<file path="src/rtl/seg7_disp_ctrl.sv">
// Purpose : register front-end and scan/blink timing for a 7-segment display device.
// Latency : register writes land the clock after we; reads return one clock after re;
//           new hex data reaches Hexs only at the next scan-frame boundary.
// Backpressure : none. we/re are single-cycle strobes that are always accepted.
//
// Ports:
//   clk, rst_n          rising-edge clock, synchronous active-low reset
//   we, re, addr, wdata register write/read strobes, select (0 HEX, 1 POINT, 2 LES, 3 CTRL), data
//   rdata, rvalid       registered read data and its one-cycle valid
//   Scan, flash         digit scan index and blink strobe to the display device
//   Hexs, point, LES    committed hex value, decimal-point mask, per-digit blink mask
//   SW0, pending        text/graphic mode select, shadow hex awaiting commit
module seg7_disp_ctrl #(
   parameter int          SCAN_DIV_BITS  = 17,
   parameter int          FLASH_DIV_BITS = 25,
   parameter logic [31:0] RESET_HEX      = 32'h0000_0000
) (
   input  logic        clk,
   input  logic        rst_n,
   input  logic        we,
   input  logic        re,
   input  logic [1:0]  addr,
   input  logic [31:0] wdata,
   output logic [31:0] rdata,
   output logic        rvalid,
   output logic [2:0]  Scan,
   output logic        flash,
   output logic [31:0] Hexs,
   output logic [7:0]  point,
   output logic [7:0]  LES,
   output logic        SW0,
   output logic        pending
);

   localparam logic [SCAN_DIV_BITS-1:0]  SCAN_ONE  = SCAN_DIV_BITS'(1);
   localparam logic [FLASH_DIV_BITS-1:0] FLASH_ONE = FLASH_DIV_BITS'(1);

   logic [SCAN_DIV_BITS-1:0]  scan_cnt;
   logic [FLASH_DIV_BITS-1:0] flash_cnt;
   logic [31:0]               shadow;
   logic                      flash_en;
   logic                      freeze;

   logic        wr_hex, wr_point, wr_les, wr_ctrl;
   logic        scan_tick, frame_end, commit;
   logic        flash_en_nxt;
   logic [31:0] rd_mux;

   assign wr_hex   = we && (addr == 2'd0);
   assign wr_point = we && (addr == 2'd1);
   assign wr_les   = we && (addr == 2'd2);
   assign wr_ctrl  = we && (addr == 2'd3);

   assign scan_tick = &scan_cnt;
   // Last prescaler cycle of digit 7: the only point where swapping Hexs
   // cannot tear a frame.
   assign frame_end = scan_tick && (Scan == 3'd7);
   assign commit    = frame_end && pending && !freeze;

   // Disabling blink must blank flash on the same edge the CTRL write lands,
   // so the clear path looks at the value being written.
   assign flash_en_nxt = wr_ctrl ? wdata[0] : flash_en;

   always_comb begin
      rd_mux = 32'h0;
      case (addr)
         2'd0:    rd_mux = shadow;
         2'd1:    rd_mux = {24'h0, point};
         2'd2:    rd_mux = {24'h0, LES};
         default: rd_mux = {pending, 28'h0, SW0, freeze, flash_en};
      endcase
   end

   always_ff @(posedge clk) begin
      if (!rst_n) begin
         scan_cnt  <= '0;
         flash_cnt <= '0;
         Scan      <= 3'd0;
         flash     <= 1'b0;
         Hexs      <= RESET_HEX;
         shadow    <= RESET_HEX;
         pending   <= 1'b0;
         point     <= 8'h0;
         LES       <= 8'h0;
         SW0       <= 1'b0;
         flash_en  <= 1'b0;
         freeze    <= 1'b0;
         rdata     <= 32'h0;
         rvalid    <= 1'b0;
      end else begin
         scan_cnt <= scan_cnt + SCAN_ONE;
         if (scan_tick) begin
            Scan <= Scan + 3'd1;
         end

         // Commit samples the pre-write shadow; a HEX write on the same edge
         // is assigned afterwards so its pending set wins over the clear.
         if (commit) begin
            Hexs    <= shadow;
            pending <= 1'b0;
         end
         if (wr_hex) begin
            shadow  <= wdata;
            pending <= 1'b1;
         end

         if (wr_point) begin
            point <= wdata[7:0];
         end
         if (wr_les) begin
            LES <= wdata[7:0];
         end
         if (wr_ctrl) begin
            flash_en <= wdata[0];
            freeze   <= wdata[1];
            SW0      <= wdata[2];
         end

         // Counting only starts once flash_en is registered, so re-enabling
         // begins from flash=0 with an empty prescaler.
         if (!flash_en_nxt) begin
            flash_cnt <= '0;
            flash     <= 1'b0;
         end else if (flash_en) begin
            flash_cnt <= flash_cnt + FLASH_ONE;
            if (&flash_cnt) begin
               flash <= ~flash;
            end
         end

         rvalid <= re;
         if (re) begin
            rdata <= rd_mux;
         end
      end
   end

endmodule
</file>
<file path="config.mk">
export PLATFORM = asap7
export DESIGN_NAME = seg7_disp_ctrl
export DESIGN_NICKNAME = d
export VERILOG_FILES = /design/src/rtl/seg7_disp_ctrl.sv
export SDC_FILE = /design/constraint.sdc
export NUM_CORES = 1
export LEC_CHECK = 0
export BUFFER_PORTS_ARGS = -buffer_cell BUFx2_ASAP7_75t_R
export CAP_MARGIN = 20
export CORE_MARGIN = 2.5
export CORE_UTILIZATION = 55
export CORNER = TC
export CTS_CLUSTER_DIAMETER = 50
export CTS_CLUSTER_SIZE = 24
export DETAILED_ROUTE_END_ITERATION = 8
export PLACE_DENSITY = 0.81
export SLEW_MARGIN = 40
export SYNTH_ARGS = -nofsm -noshare
export SYNTH_HDL_FRONTEND = slang
export SYNTH_SLANG_ARGS = --single-unit
</file>
<file path="constraint.sdc">
# times in ps, capacitances in fF
create_clock -name clk -period 780 [get_ports clk]
set_clock_uncertainty 20 [all_clocks]
set_input_delay 156 -clock clk [delete_from_list [all_inputs] [get_ports clk]]
set_output_delay 156 -clock clk [all_outputs]
set_load 0.5 [all_outputs]
</file>
<file path="asap7_excerpts/config.mk">
# From asap7/config.mk (excerpt)
# The design's config.mk overrides what is set with ?=.
export DONT_USE_CELLS          = *x1p*_ASAP7* *xp*_ASAP7*
export DONT_USE_CELLS          += SDF* ICG*
export PLACE_DENSITY ?= 0.60
export MIN_ROUTING_LAYER       ?= M2
export MIN_CLK_ROUTING_LAYER   ?= M4
export MAX_ROUTING_LAYER       ?= M7
</file>
<file path="asap7_excerpts/tech.lef">
# From asap7/lef/asap7_tech_1x_201209.lef (excerpt)
LAYER M2
  TYPE ROUTING ;
  DIRECTION HORIZONTAL ;
  WIDTH 0.018 ;
  PITCH 0.045 0.036 ;
END M2
LAYER M3
  TYPE ROUTING ;
  DIRECTION VERTICAL ;
  PITCH 0.036 ;
  WIDTH 0.018 ;
END M3
LAYER M4
  TYPE ROUTING ;
  DIRECTION HORIZONTAL ;
  PITCH 0.048 ;
  WIDTH 0.024 ;
END M4
LAYER M5
  TYPE ROUTING ;
  DIRECTION VERTICAL ;
  PITCH 0.048 ;
  WIDTH 0.024 ;
END M5
LAYER M6
  TYPE ROUTING ;
  DIRECTION HORIZONTAL ;
  PITCH 0.064 ;
  WIDTH 0.032 ;
END M6
LAYER M7
  TYPE ROUTING ;
  DIRECTION VERTICAL ;
  PITCH 0.064 ;
  WIDTH 0.032 ;
  TYPE ROUTING ;
  DIRECTION VERTICAL ;
END M7
# From asap7/lef/asap7sc7p5t_28_R_1x_220121a.lef (excerpt)
SITE asap7sc7p5t
  CLASS CORE ;
  SIZE 0.054 BY 0.270 ;
END asap7sc7p5t
</file>
<file path="asap7_excerpts/setRC.tcl">
# From asap7/setRC.tcl (excerpt)
# kohm/um and fF/um, for estimates until the routed wires are extracted.
set_layer_rc -layer M2 -resistance 4.62311E-02 -capacitance 1.84542E-01
set_layer_rc -layer M3 -resistance 3.63251E-02 -capacitance 1.53955E-01
set_layer_rc -layer M4 -resistance 2.03083E-02 -capacitance 1.89434E-01
set_layer_rc -layer M5 -resistance 1.93005E-02 -capacitance 1.71593E-01
set_layer_rc -layer M6 -resistance 1.18619E-02 -capacitance 1.76146E-01
set_layer_rc -layer M7 -resistance 1.25311E-02 -capacitance 1.47030E-01
set_wire_rc -signal -resistance 3.23151E-02 -capacitance 1.73323E-01
set_wire_rc -clock -resistance 5.13971E-02 -capacitance 1.44549E-01
</file>
<file path="asap7_excerpts/cells.lib">
/* Excerpt of the cell library that the flow read, with its values unchanged. It holds, for a
   selection of cell families, the type with the most instances after synthesis of run 1. It also
   covers part of the worst setup path after layout of run 1. Some of that path's arcs have their
   delay table, with only the index points near the path's slews and loads. All files have the units
   and conditions of the first. Everything else is left out. */
/* asap7/lib/NLDM/asap7sc7p5t_INVBUF_RVT_TT_nldm_220122.lib.gz */
library (asap7sc7p5t_INVBUF_RVT_TT_nldm_211120) {
  delay_model : table_lookup;
  capacitive_load_unit (1,ff);
  leakage_power_unit : "1pW";
  time_unit : "1ps";
  voltage_unit : "1V";
  input_threshold_pct_fall : 50;
  input_threshold_pct_rise : 50;
  nom_temperature : 25;
  nom_voltage : 0.7;
  output_threshold_pct_fall : 50;
  output_threshold_pct_rise : 50;
  slew_lower_threshold_pct_fall : 10;
  slew_lower_threshold_pct_rise : 10;
  slew_upper_threshold_pct_fall : 90;
  slew_upper_threshold_pct_rise : 90;
  operating_conditions (PVT_0P7V_25C) {
    process : 1;
    temperature : 25;
    voltage : 0.7;
  }
  lu_table_template (delay_template_7x7_x1) {
    variable_1 : input_net_transition;
    variable_2 : total_output_net_capacitance;
  }
  cell (BUFx2_ASAP7_75t_R) {
    area : 0.0729;
    leakage_power () {
      value : 136.426;
    }
    pin (Y) {
      direction : output;
      function : "A";
      max_capacitance : 92.16;
    }
    pin (A) {
      direction : input;
      capacitance : 0.534279;
    }
  }
  cell (BUFx6f_ASAP7_75t_R) {
    area : 0.1458;
    pin (Y) {
      direction : output;
      function : "A";
      max_capacitance : 184.32;
      timing () {
        related_pin : "A";
        timing_sense : positive_unate;
        timing_type : combinational;
        cell_fall (delay_template_7x7_x1) {
          index_1 ("10, 20, 40, 80, 160");
          index_2 ("2.88, 5.76, 11.52");
          values ( \
            "17.6858, 19.9362, 23.7036", \
            "21.2604, 23.4789, 27.2467", \
            "27.2737, 29.6023, 33.501", \
            "35.5785, 38.1133, 42.1747", \
            "46.8189, 49.6562, 54.0969" \
          );
        }
      }
    }
    pin (A) {
      direction : input;
      capacitance : 1.20287;
    }
  }
  cell (INVx1_ASAP7_75t_R) {
    area : 0.04374;
    leakage_power () {
      value : 51.1588;
    }
    pin (Y) {
      direction : output;
      function : "!A";
      max_capacitance : 46.08;
    }
    pin (A) {
      direction : input;
      capacitance : 0.619928;
    }
  }
}
/* asap7/lib/NLDM/asap7sc7p5t_OA_RVT_TT_nldm_211120.lib.gz */
library (asap7sc7p5t_OA_RVT_TT_nldm_211120) {
  lu_table_template (delay_template_7x7_x1) {
    variable_1 : input_net_transition;
    variable_2 : total_output_net_capacitance;
  }
  cell (OA211x2_ASAP7_75t_R) {
    area : 0.11664;
    leakage_power () {
      value : 158.446;
    }
    pin (Y) {
      direction : output;
      function : "(A1 * B * C) + (A2 * B * C)";
      max_capacitance : 92.16;
      timing () {
        related_pin : "A2";
        timing_sense : positive_unate;
        timing_type : combinational;
        cell_fall (delay_template_7x7_x1) {
          index_1 ("5, 10, 20");
          index_2 ("1.44, 2.88");
          values ( \
            "31.5578, 35.5282", \
            "32.887, 36.8456", \
            "35.7935, 39.7477" \
          );
        }
      }
    }
    pin (A1) {
      direction : input;
      capacitance : 0.488092;
    }
    pin (A2) {
      direction : input;
      capacitance : 0.516908;
    }
    pin (B) {
      direction : input;
      capacitance : 0.393812;
    }
    pin (C) {
      direction : input;
      capacitance : 0.404454;
    }
  }
}
/* asap7/lib/NLDM/asap7sc7p5t_SEQ_RVT_TT_nldm_220123.lib */
library (asap7sc7p5t_SEQ_RVT_TT_nldm_220123) {
  lu_table_template (delay_template_7x7) {
    variable_1 : input_net_transition;
    variable_2 : total_output_net_capacitance;
  }
  cell (DFFHQNx1_ASAP7_75t_R) {
    area : 0.2916;
    leakage_power () {
      value : 229.737;
    }
    pin (QN) {
      direction : output;
      function : "IQN";
      max_capacitance : 46.08;
      timing () {
        related_pin : "CLK";
        timing_sense : non_unate;
        timing_type : rising_edge;
        cell_rise (delay_template_7x7) {
          index_1 ("10, 20");
          index_2 ("2.88, 5.76, 11.52");
          values ( \
            "61.4278, 74.7336, 98.3684", \
            "64.6866, 77.9935, 101.628" \
          );
        }
      }
    }
    pin (CLK) {
      direction : input;
      capacitance : 0.474736;
    }
    pin (D) {
      direction : input;
      capacitance : 0.558822;
    }
    ff (IQN,IQNN) {
      clocked_on : "CLK";
      next_state : "!D";
    }
  }
}
/* asap7/lib/NLDM/asap7sc7p5t_SIMPLE_RVT_TT_nldm_211120.lib.gz */
library (asap7sc7p5t_SIMPLE_RVT_TT_nldm_211120) {
  lu_table_template (delay_template_7x7_x1) {
    variable_1 : input_net_transition;
    variable_2 : total_output_net_capacitance;
  }
  cell (NAND2x1_ASAP7_75t_R) {
    area : 0.08748;
    leakage_power () {
      value : 91.2355;
    }
    pin (Y) {
      direction : output;
      function : "(!A) + (!B)";
      max_capacitance : 46.08;
    }
    pin (A) {
      direction : input;
      capacitance : 0.990183;
    }
    pin (B) {
      direction : input;
      capacitance : 0.990331;
    }
  }
  cell (NOR3x1_ASAP7_75t_R) {
    area : 0.16038;
    pin (Y) {
      direction : output;
      function : "(!A * !B * !C)";
      max_capacitance : 46.08;
      timing () {
        related_pin : "B";
        timing_sense : negative_unate;
        timing_type : combinational;
        cell_fall (delay_template_7x7_x1) {
          index_1 ("40, 80, 160");
          index_2 ("2.88, 5.76, 11.52");
          values ( \
            "29.8955, 39.6592, 58.2415", \
            "39.9332, 52.6489, 72.6592", \
            "54.1306, 71.5262, 98.3457" \
          );
        }
      }
    }
    pin (A) {
      direction : input;
      capacitance : 1.31584;
    }
    pin (B) {
      direction : input;
      capacitance : 1.27821;
    }
    pin (C) {
      direction : input;
      capacitance : 1.2352;
    }
  }
  cell (OR2x2_ASAP7_75t_R) {
    area : 0.08748;
    pin (Y) {
      direction : output;
      function : "(A) + (B)";
      max_capacitance : 92.16;
      timing () {
        related_pin : "A";
        timing_sense : positive_unate;
        timing_type : combinational;
        cell_rise (delay_template_7x7_x1) {
          index_1 ("40, 80, 160");
          index_2 ("23.04, 46.08");
          values ( \
            "73.9424, 119.623", \
            "82.4002, 128.119", \
            "94.0914, 140.148" \
          );
        }
      }
    }
    pin (A) {
      direction : input;
      capacitance : 0.506717;
    }
    pin (B) {
      direction : input;
      capacitance : 0.520764;
    }
  }
  cell (OR3x1_ASAP7_75t_R) {
    area : 0.08748;
    pin (Y) {
      direction : output;
      function : "(A) + (B) + (C)";
      max_capacitance : 46.08;
      timing () {
        related_pin : "B";
        timing_sense : positive_unate;
        timing_type : combinational;
        cell_rise (delay_template_7x7_x1) {
          index_1 ("20, 40, 80, 160");
          index_2 ("5.76, 11.52");
          values ( \
            "39.0138, 61.7936", \
            "43.2836, 66.0511", \
            "48.8049, 71.7245", \
            "56.1119, 78.9543" \
          );
        }
      }
    }
    pin (A) {
      direction : input;
      capacitance : 0.591509;
    }
    pin (B) {
      direction : input;
      capacitance : 0.553062;
    }
    pin (C) {
      direction : input;
      capacitance : 0.553348;
    }
  }
}
</file>
# The excerpt's cells in the synthesized netlist of run 1
[synth_cells_by_type]
columns = ["lib_cell", "n", "total_area_um2"]
rows = [
  ["DFFHQNx1", 163, 47.531],
  ["INVx1", 129, 5.642],
  ["OA211x2", 114, 13.297],
  ["BUFx2", 54, 3.937],
  ["NAND2x1", 45, 3.937],
  ["OR3x1", 30, 2.624],
  ["OR2x2", 10, 0.875],
  ["BUFx6f", 5, 0.729],
  ["NOR3x1", 2, 0.321],
  ["other types (16)", 218, 22.891],
  ["total", 770, 101.783],
]

# Worst setup path after layout of run 1, arc by arc
# With extracted wires. A load is pins plus wire; the timer also models wire resistance, so a delay can differ from the table's value at that load.
[layout_launch]
path_type = "register to register"
launch_clock_arrival_ps = 83.2
[layout_arcs]
columns = ["lib_cell", "pins", "edge_in_out", "input_wire_delay_ps", "input_transition_ps", "fanout", "load_cap_fF", "arc_delay_ps"]
rows = [
  ["DFFHQNx1", "CLK to QN", "rise to rise", 0.0, 15.7, 4, 4.15, 69.0],
  ["OR3x1", "B to Y", "rise to rise", 0.2, 49.0, 9, 6.52, 47.0],
  ["OR2x2", "A to Y", "rise to rise", 0.9, 63.0, 35, 26.50, 79.3],
  ["NOR3x1", "B to Y", "rise to fall", 8.4, 133.8, 12, 9.62, 81.0],
  ["BUFx6f", "A to Y", "fall to fall", 0.3, 100.5, 9, 8.80, 42.8],
  ["BUFx6f", "A to Y", "fall to fall", 1.7, 19.5, 14, 9.02, 24.4],
  ["OA211x2", "A2 to Y", "fall to fall", 2.3, 18.1, 1, 0.65, 33.1],
]
[layout_path_end]
arrival_ps = 473.7
t_required_ps = 835.5
slack_ps = 361.8

==> results.txt, run 1 <==
* Dominant register cell in the synthesized netlist: DFFHQNx1_ASAP7_75t_R
- For this design the static power due to leakage is 111 nW.
* Worst-path fanout max: 35
* Startpoint of the tightest hold check path: flash_cnt[18]
* TNS Setup: 0 ps
* Die area: 346 um^2
- Estimated wirelength of the detail-placed design: 1.53 mm
- Detailed routing placed a total of 246 um of wire on M4.
- Register-to-register setup slack: ~360 ps
- For this run, global-route usage on M3 was measured as 13.9%.
- In this run the critical register-to-register path is launched from scan_cnt[11].
- The average instance in the mapped netlist occupies 0.132 um^2.
* Row count: 49
* Kind of end point of the critical path: flop
* Global-route congestion overflow total: 0
- Library cell with the highest instance count after synthesis: DFFHQNx1_ASAP7_75t_R
* Global-route wire length before repair: 3.32 mm
* Cell type contributing the most total cell area after synthesis: DFFHQNx1_ASAP7_75t_R
* Nets: between 900 and 1000
* Number of cells traversed by the worst hold path: 1
* Average routed wire per standard cell: 2.17 um
- For this configuration, the core starts out at a cell density of 56.8%.
- For the worst setup path, the data required time is 835 ps.
- GR peak layer: M2
* Synth top area share: 46.7%
* Number of max-slew violations in the final report: 0
- Global routing used 7.37% of the available tracks.
- Pin count of the biggest net entering global routing: 108
- Buffers placed on the I/O ports in this run total 124.
- On the critical path, the stage with the largest delay is an instance of NOR3x1_ASAP7_75t_R.
- The final critical path takes up 53.6% of the cycle.
- The clock period could shrink to roughly 420 ps.
- Area grow syn2layout: 14.6%
- Standard cell core area: 179 um^2
- Layout cell share with drive strength beyond 1: 38.2%
- CTS placed an instance of BUFx4_ASAP7_75t_R at the clock tree root.
* Die height: 18.6 um
- Summed instance area of the synthesized netlist: 102 um^2
- Vias: a little over 7000
- Power spread over the standard cell area amounts to 4570 nW/um^2.
- Setup violations remaining at the end of the flow were counted as 0.
- The die is 18.6 um wide.
- For this block, the initial DRC count from the detailed router was ~230.
* Most instantiated cells after synthesis: 163 x DFFHQNx1_ASAP7_75t_R, 129 x INVx1_ASAP7_75t_R, 114 x OA211x2_ASAP7_75t_R
- Max incr delay on CP: 81 ps
- Reg-to-Reg End: Hexs[13]
- Path type of the worst min-delay path: reg -> reg
- Final weighted congestion in routability-driven placement: ~0.56
- After detailed placement, the design holds a cell count of 940.
* Number of register bits inferred by synthesis: 163
* Wire length reported by the detailed router: 2.12 mm
- Worst IR Drop VDD: roughly 1.7 mV
* Post-route antenna net violation count: 0
- TritonCTS created 17 clock buffers.
* Async set-or-reset flop fraction in the synthesized netlist: 0%
* DR WL M3: a little under 1 mm
- WHS Endpoint: flash_cnt[18]
- DRC: 0
* Nets in the synthesized netlist: 808
- Cell family contributing the most delay on the critical path: simple AND/OR/NAND/NOR gates
- The signal on the critical path passes through OR3x1, OR2x2, NOR3x1, BUFx6f, BUFx6f, OA211x2.
- Initial DRT Pass Iterations: 4
* Arrival @ worst endpoint: 474 ps
- Area contributors post-synth: DFFHQNx1_ASAP7_75t_R 47%, OA211x2_ASAP7_75t_R 13%, INVx1_ASAP7_75t_R 5.5%
* Synthesis Warnings: 1
- GR Util M2: 15.3%
- The run finished with clean final reports.
- Cell type with the highest occurrence count on the critical path: BUFx6f_ASAP7_75t_R
* Insertion delay to the later sink of the worst-skew pair: about 84 ps
- TritonCTS built the clock tree.
- Number of antenna diodes: 0
* # clock sinks: 163
- The H-tree was split into 4 levels.
- Vias in the first global route: about 6400
- Setup repair after global routing left no endpoint under its margin.
- Mean number of vias per cell: 7.32
- Depth of the most critical reg-to-reg path: 6
- Post-CTS timing repair inserted 0 buffers for setup.
* Buf+Inv Stages, Crit Path: 2
- Sequential elements use 46.7% of the synthesized area.
- For the pin with the worst max-slew slack, the measured transition is 249 ps.
* Final Hold Violating Endpoints: 0
- Synthesis produced a netlist whose cell count is 770.
- Clock transition time at the flip-flop clock pins of the worst setup and hold paths: between 15 and 20 ps
* Io pins: 125
- The detailed router put a total of between 700 and 800 um of wire on M2.
* Distinct cells, synth: 25
- The number of hold buffers added after CTS was 0.
- Once layout is complete, the cells apart from fillers number 974.
* # resized after CTS: 0
* Worst slew margin relative to its limit: 22.2%
* Fmax: between 2000 and 2500 MHz
- The tool flagged a number of max-cap violations equal to 0.
- Global-route M4 utilization: 4.12%
- Startpoint-to-endpoint class of the critical path: reg -> reg
- Max Root-Sink Buffers: 2
* CP Launch Type: flop
==> worst max path at each step <==
stage	to	slack, ps	cells past startpoint	startpoint
floorplan	point[5]	385	7	addr[0]
CTS	Hexs[17]	369	6	scan_cnt[11]
global placement	shadow[29]	272	5	addr[1]
detailed placement	shadow[14]	326	7	addr[1]
finish	Hexs[13]	362	6	scan_cnt[11]
global route	Hexs[17]	348	6	scan_cnt[11]
==> layout make-up <==
cell class / count / area (um^2)
timing repair buffer: 138 / 11.0
multi-input combinational: 414 / 43.5
fill: 940 / 62.6
sequential: 163 / 47.5
clock buffer: 26 / 5.18
inverter: 129 / 5.64
tap: 98 / 2.86
clock inverter: 6 / 0.977
==> metal layers <==
| layer | up-vias | part of all wire [%] |
|---|---|---|
| M7 | - | 0 |
| M6 | 0 | 0 |
| M5 | 0 | 5.0 |
| M4 | 91 | 12 |
| M3 | 380 | 47 |
| M2 | 3820 | 37 |
| M1 | 2837 | - |
==> registers in the layout (all words and copies together) (netlist names) <==
register and cells:
flash_en 1, Hexs 32, pending 1, scan_cnt 17, rvalid 1, SW0 1, shadow 32, point 8
freeze 1, Scan 3, flash 1, rdata 32, LES 8, flash_cnt 25
==> cell usage in the layout (no fill, tap or decap), drive strengths merged, types with 6 or more instances in the layout <==
master / Yosys / layout
BUF: 64 / 164
DFFHQN: 163 / 163
INV: 129 / 133
OA211: 114 / 114
NAND2: 45 / 45
OR4: 44 / 44
AO21: 36 / 36
AND2: 32 / 32
OR3: 30 / 30
AND3: 27 / 27
OAI21: 24 / 24
OAI22: 24 / 24
OR2: 10 / 10
OR5: 8 / 8
XOR2: 6 / 6
==> metrics by stage <==
step	hold WS [ps]	total power [mW]	area, um^2	setup WS [ps]	util, %
floorplan	35.7	0.295	102	385	-
global placement	38.8	0.303	109	272	60.8
detailed placement	39.2	0.304	110	326	61.4
CTS	39.2	0.534	116	369	64.8
global route	41.2	0.544	117	348	65.1
finish	39.0	0.533	117	362	65.1
==> where the power goes <==
| group | internal (mW) | total [mW] | switching, mW |
|---|---|---|---|
| Clock | 0.140 | 0.236 | 0.0962 |
| Combinational | 0.0182 | 0.0372 | 0.0189 |
| Sequential | 0.255 | 0.259 | 0.00394 |
==> cells by family (layout without fill, tap and decap cells) <==
kind of cell	count (synthesis)	count (layout)	share of synthesized area, %
AO/OA/AOI/OAI	204	204	23.1
XOR/XNOR	6	6	0.945
buffers and inverters	193	299	10.6
flip-flops	163	163	46.7
AND/OR/NAND/NOR	204	204	18.7
Note: power is estimated with default switching activity, not from simulation.
==> run 2, diff against run 1 <==
--- a/config.mk
+++ b/config.mk
@@ -8,12 +8,12 @@
 export BUFFER_PORTS_ARGS = -buffer_cell BUFx2_ASAP7_75t_R
 export CAP_MARGIN = 20
 export CORE_MARGIN = 2.5
-export CORE_UTILIZATION = 55
+export CORE_UTILIZATION = 52
 export CORNER = TC
 export CTS_CLUSTER_DIAMETER = 50
 export CTS_CLUSTER_SIZE = 24
 export DETAILED_ROUTE_END_ITERATION = 8
-export PLACE_DENSITY = 0.81
+export PLACE_DENSITY = 0.8
 export SLEW_MARGIN = 40
 export SYNTH_ARGS = -nofsm -noshare
 export SYNTH_HDL_FRONTEND = slang
==> constraint.sdc (replaced) <==
# times in ps, capacitances in fF
create_clock -name clk -period 335 [get_ports clk]
set_clock_uncertainty 20 [all_clocks]
set_input_delay 67 -clock clk [delete_from_list [all_inputs] [get_ports clk]]
set_output_delay 67 -clock clk [all_outputs]
set_load 0.5 [all_outputs]
==> results.txt, run 2 (same netlist as run 1, synthesis figures left out) <==
* Register-to-register setup slack: 21 ps
- The number of global-route vias before repair came to 6752.
* Total M4 wirelength after detailed routing: 254 um
* TritonCTS buffer count: 17
- The floorplan has 51 rows.
- Max incr delay on CP: 65 ps
- DR WL M3: 1.06 mm
- In the routed design, unresolved DRC markers number 0.
- The die covers between 300 and 400 um^2.
- The tree is rooted in a BUFx4_ASAP7_75t_R.
- Number of antenna diodes: 0
- After clock tree synthesis, the flow added hold-fix buffers numbering 32.
- Fill count: 980
- WHS Endpoint: shadow[14]
- Depth of the most critical reg-to-reg path: 5
- Worst-path fanout max: 24
* Startpoint-to-endpoint class of the critical path: reg -> reg
- Final Hold Violating Endpoints: 0
* Arrival @ worst endpoint: approximately 370 ps
- Across all layers, the routed design uses roughly 7400 vias.
- Global-route congestion overflow total: 0
- CTS tree: built
- Leading cell type in the layout, fill and taps excluded: DFFHQNx1_ASAP7_75t_R
- Across the run, the number of max-cap violations was 0.
- The analysis attributes to cell leakage a power of 115 nW.
- In this run the critical register-to-register path is captured at Hexs[22].
- For this configuration, the core starts out at a cell density of 53.1%.
* Mean number of vias per cell: 7.19
- The detailed router put a total of 815 um of wire on M2.
- At the end of routability-driven placement, the weighted congestion stood at between 0.5 and 0.6.
- Worst IR Drop VDD: 2.88 mV
- Startpoint of the tightest hold check path: wdata[14]
- Global routing consumed, on the M4 layer, 3.45% of the routing resources.
* Clock transition time at the flip-flop clock pins of the worst setup and hold paths: ~18 ps
* Power Density: approximately 10000 nW/um^2
- Average routed wire per standard cell: 2.17 um
* M3 Use GR: between 10% and 20%
- Number of max-slew violations in the final report: 0
- Setup repair after global routing left no endpoint under its margin.
* Die X: about 19 um
- The min-delay analysis places its worst path in the category in -> reg.
- Pin count of the biggest net entering global routing: approximately 120
- The top cell types in the final layout, fill and taps aside, are 163 x DFFHQNx1_ASAP7_75t_R, 155 x BUFx2_ASAP7_75t_R, 129 x INVx1_ASAP7_75t_R.
- The run finished with clean final reports.
- Summed over all failing endpoints, the final setup total negative slack is 0 ps.
- Max Root-Sink Buffers: 2
- Kind of end point of the critical path: flop
* Standard cell core area: 192 um^2
* Area grow syn2layout: 18.0%
- The later pin in the worst-skew pair is clocked with a latency of 85 ps.
* Regs by FF count: Hexs: 32 flops, rdata: 32 flops, shadow: 32 flops
- Wire length reported by the detailed router: 2.23 mm
- In the final design database the tool counted 952 nets.
- Total power consumption of the routed design: 1.26 mW
- Clock tree synthesis found a total of around 160 sinks.
* Startpoint of the lowest-slack register-to-register path: scan_cnt[1]
* Slew at the pin with the worst max-slew slack: 224 ps
* GR Util M2: 15.7%
- Layout cell share with drive strength beyond 1: between 40% and 50%
- Setup violations remaining at the end of the flow were counted as 0.
- Slowest stage cell, crit path: DFFHQNx1_ASAP7_75t_R
* Io pins: 125
- Part of the cycle the worst path needs: 93.8%
- For the finished layout, the period the worst path requires is 314 ps.
- The first global-routing pass estimated roughly 3.5 mm of wire.
- STA classifies the critical path startpoint as a flop.
* H-tree depth: 4
- Measured along the y axis, the die boundary spans 19.0 um.
- Fmax: 3180 MHz
- In this run the remaining antenna-violating nets after routing total 0.
- For the worst setup path, the data required time is 390 ps.
- Ordered cell list for the critical path: OR5x1, OR3x1, BUFx3, OR4x1, OA211x2
- Number of DRC markers in iteration 0: 234
- Worst slew margin relative to its limit: 29.9%
* Initial DRT Pass Iterations: 4
* Post-CTS repair timing setup buffer count: 0
* Port-buffer cells: 124
* Number of cells traversed by the worst hold path: 3
- In the global route stage, overall resource usage came out at 7.39%.
- # resized after CTS: 0
- The wire-length estimate of the detail-placed layout is 1.61 mm.
- GR peak layer: M2
## run 2: cell count changes in the layout (fill, tap and decap cells not counted), moves of 2 or more
cell | previous run | this run
BUFx2_ASAP7_75t_R | 123 | 155
BUFx4f_ASAP7_75t_R | 5 | 0
BUFx12_ASAP7_75t_R | 2 | 0
INVx6_ASAP7_75t_R | 1 | 3
BUFx3_ASAP7_75t_R | 4 | 31
CKINVDCx5p33_ASAP7_75t_R | 2 | 0
INVx5_ASAP7_75t_R | 0 | 2
BUFx10_ASAP7_75t_R | 21 | 19
BUFx6f_ASAP7_75t_R | 6 | 3
## run 2: routing by layer
layer | share of wire [%] | up-vias
M6 | 0 | 0
M2 | 37 | 3885
M5 | 4.4 | 0
M3 | 48 | 472
M1 | - | 2939
M7 | 0 | -
M4 | 11 | 99
## run 2: report_power, final
group          leakage (nW)  total (mW)  internal, mW  switching (mW)
clock                  8.58       0.559         0.322           0.237
sequential             36.0       0.602         0.594         0.00859
combinational          70.7      0.0948        0.0476          0.0471
total                   115        1.26         0.964           0.293
## run 2: worst max-delay path: cells and delay by family, from the launching register on
family | cells | cell delay [ps]
buffers and inverters | 1 | 42
DFF | 1 | 65
and+or+nand+nor | 3 | 137
AOI/OAI and AO/OA | 1 | 36
## run 2: worst max-delay path by stage
stage	cells past startpoint	start	endpoint	slack, ps
6_report	5	scan_cnt[1]	Hexs[22]	21
5_1_grt	5	scan_cnt[1]	Hexs[22]	15
4_1_cts	5	scan_cnt[1]	Hexs[22]	25
3_5_place_dp	5	scan_cnt[1]	Hexs[22]	30
3_3_place_gp	6	addr[1]	rdata[17]	32
2_1_floorplan	7	scan_cnt[0]	Hexs[22]	26
## run 2: area by class of cell
class / instances / area [um^2] / share of cell area (%)
clock buffer: 22 / 4.86 / 4.04
clock inverter: 10 / 1.20 / 0.995
inverter: 129 / 5.64 / 4.70
multi-input combinational: 414 / 43.5 / 36.2
sequential: 163 / 47.5 / 39.6
tap: 102 / 2.97 / 2.48
timing repair buffer: 189 / 14.4 / 12.0
## run 2: stage by stage
stage          std cells  cell area (um^2)  utilization, %  hold WS [ps]  setup WS, ps
2_1_floorplan        770               102               -          35.7          25.7
3_3_place_gp         965               112            58.3          39.8          31.8
3_5_place_dp         965               112            58.3          39.7          30.1
4_1_cts             1029               120            62.6          7.33          24.8
5_1_grt             1029               120            62.6          4.56          15.0
6_report            1029               120            62.6          9.14          20.8
==> run 3, diff against run 2 <==
--- a/config.mk
+++ b/config.mk
@@ -7,6 +7,7 @@
 export LEC_CHECK = 0
 export BUFFER_PORTS_ARGS = -buffer_cell BUFx2_ASAP7_75t_R
 export CAP_MARGIN = 20
+export CORE_ASPECT_RATIO = 1.5
 export CORE_MARGIN = 2.5
 export CORE_UTILIZATION = 52
 export CORNER = TC
==> results.txt, run 3 (same netlist as run 1, synthesis figures left out) <==
- TritonCTS buffer count: 17
- In this run the tightest slew margin relative to its limit is 49.9%.
- In this run the core area contains 62 standard-cell rows.
* Max Root-Sink Buffers: 2
- The die covers 364 um^2.
* Nets: 954
* Fmax: between 3000 and 4000 MHz
- Slew at the pin with the worst max-slew slack: 160 ps
* Pin count of the biggest net entering global routing: 76
- Initial DRT Pass Iterations: 4
- Max-cap violations in this run came to 0.
- For this block, the initial DRC count from the detailed router was 212.
* Final weighted congestion in routability-driven placement: between 0.5 and 0.6
- Kind of end point of the critical path: flop
- Io pins: 125
- Mean number of vias per cell: 7.02
- Counting the fill cells in the layout gives 920.
- Of all nets on the critical path, the largest fanout is 15.
* FF+latch area: 47.5 um^2
- Total power consumption of the routed design: 1.28 mW
- P_leak: between 100 and 150 nW
* Insertion delay to the later sink of the worst-skew pair: 86 ps
- The worst register-to-register path begins at scan_cnt[7].
- Global-route wire length before repair: 3.53 mm
- On the critical path, the stage with the largest delay is an instance of DFFHQNx1_ASAP7_75t_R.
- Global-route congestion overflow total: 0
- The number of global-route vias before repair came to 6971.
- In the global route stage, overall resource usage came out at under 10%.
- In this run the remaining antenna-violating nets after routing total 0.
- During placement, the flow inserted port buffers numbering 124.
- The tree is rooted in a BUFx4_ASAP7_75t_R.
* Part of the cycle the worst path needs: 92.9%
- Power Density: 10500 nW/um^2
- After detailed routing, the total wire length is 2.27 mm.
* Estimated wirelength of the detail-placed design: about 1.6 mm
- Before CTS, the worst setup slack after placement is 26.6 ps.
* Startpoint-to-endpoint class of the critical path: reg -> reg
* Setup repair after global routing missed its margin: no
* Final hold slack: 8.13 ps
- Setup violations remaining at the end of the flow were counted as 0.
- Layout cell share with drive strength beyond 1: a little over two fifths
- The count of final hold-check violations was 0.
- Worst endpoint required time: 392 ps
- CP Launch Type: flop
* Path type of the worst min-delay path: in -> reg
- In the final layout, the registers with the most flip-flops are Hexs: 32 flops, rdata: 32 flops, shadow: 32 flops.
- Summing all multi-input logic gate instances after layout gives approximately 44 um^2.
- TNS Setup: 0 ps
- The die is ~22 um tall.
- Detailed routing inserted a total of 7393 vias.
* Startpoint of the tightest hold check path: re
* Cell type with the highest occurrence count on the critical path: OR4x1_ASAP7_75t_R
- Cell family contributing the most delay on the critical path: simple AND/OR/NAND/NOR gates
- # clock sinks: 163
* Most frequent cells in the layout: 163 x DFFHQNx1_ASAP7_75t_R, 155 x BUFx2_ASAP7_75t_R, 129 x INVx1_ASAP7_75t_R
- DRC: 0
- The number of buffers and inverters on the critical path is 1.
- Once routing completed, OpenROAD measured the worst setup slack at 23.9 ps.
- For this run, the slowest stage of the critical path takes 64 ps.
* Initial core utilization: 53.6%
- Register-to-register setup slack: roughly 24 ps
* Final critical path time including I/O delays and setup: 311 ps
* Area grow syn2layout: 19.9%
- Standard cell core area: 190 um^2
- Die X: 16.4 um
- TritonCTS built the clock tree.
- After detailed routing, the average wire length per cell comes to around 2.2 um.
- Leaving out fill and tap cells, the most frequent cell in the layout is DFFHQNx1_ASAP7_75t_R.
- For the worst setup path, the data arrival time is 368 ps.
* Critical Path Source: scan_cnt[7]
- The critical path goes through OR4x1, OR3x1, BUFx3, OR4x1, OA211x2.
- Clock transition time at the flip-flop clock pins of the worst setup and hold paths: 18 ps
- The run finished with clean final reports.
- Number of max-slew violations in the final report: 0
* H-tree depth: 4
- IR analysis of the VDD net gives a maximum drop of 3.60 mV.
- The number of antenna diodes in the final layout is 0.
-- run 3: area by class of cell --
| cell class | count | area share (%) |
|---|---|---|
| Tap cell | 124 | 2.96 |
| Multi-Input combinational cell | 414 | 35.6 |
| Inverter | 129 | 4.62 |
| Sequential cell | 163 | 38.9 |
| Clock buffer | 21 | 4.00 |
| Timing Repair Buffer | 191 | 12.0 |
| Clock inverter | 11 | 1.80 |
-- run 3: metrics by stage --
step	cell area, um^2	std cells	utilization [%]
2_1_floorplan	102	770	-
3_3_place_gp	113	989	59.3
3_5_place_dp	113	989	59.3
4_1_cts	122	1053	64.3
5_1_grt	122	1053	64.3
6_report	122	1053	64.3
-- run 3: final timing paths --
path                                      end  depth (start not counted)
worst max register to register        Hexs[8]                          5
worst max-delay path                  Hexs[8]                          5
worst min-delay path                rdata[31]                          3
worst min register to register  flash_cnt[18]                          1
-- run 3: layer usage --
| metal | up-vias | GRT usage (%) | part of all wire (%) | wire length [um] |
|---|---|---|---|---|
| M2 | 3967 | 14.8 | 34 | 772 |
| M1 | 2943 | - | - | - |
| M4 | 89 | 3.91 | 11 | 251 |
| M5 | 0 | 2.32 | 4.0 | 91 |
| M6 | 0 | 0 | 0 | 0 |
| M7 | - | 0 | 0 | 0 |
| M3 | 394 | 15.9 | 51 | 1160 |
-- run 3: power by group --
part	total [mW]	switching [mW]	internal, mW
combinational	0.0948	0.0471	0.0476
sequential	0.603	0.00914	0.593
clock	0.580	0.249	0.331
total	1.28	0.306	0.972
-- run 3: worst min-delay path: cells and delay by family --
kind | cells | cell delay, ps
compound gates | 2 | 40
buf+inv | 1 | 20
-- run 3: timing repair --
action / CTS / global route
hold buffers: 32 / 0
gates resized for setup: 0 / 0
setup buffers: 0 / 0
hold endpoints to repair: 50 / 0
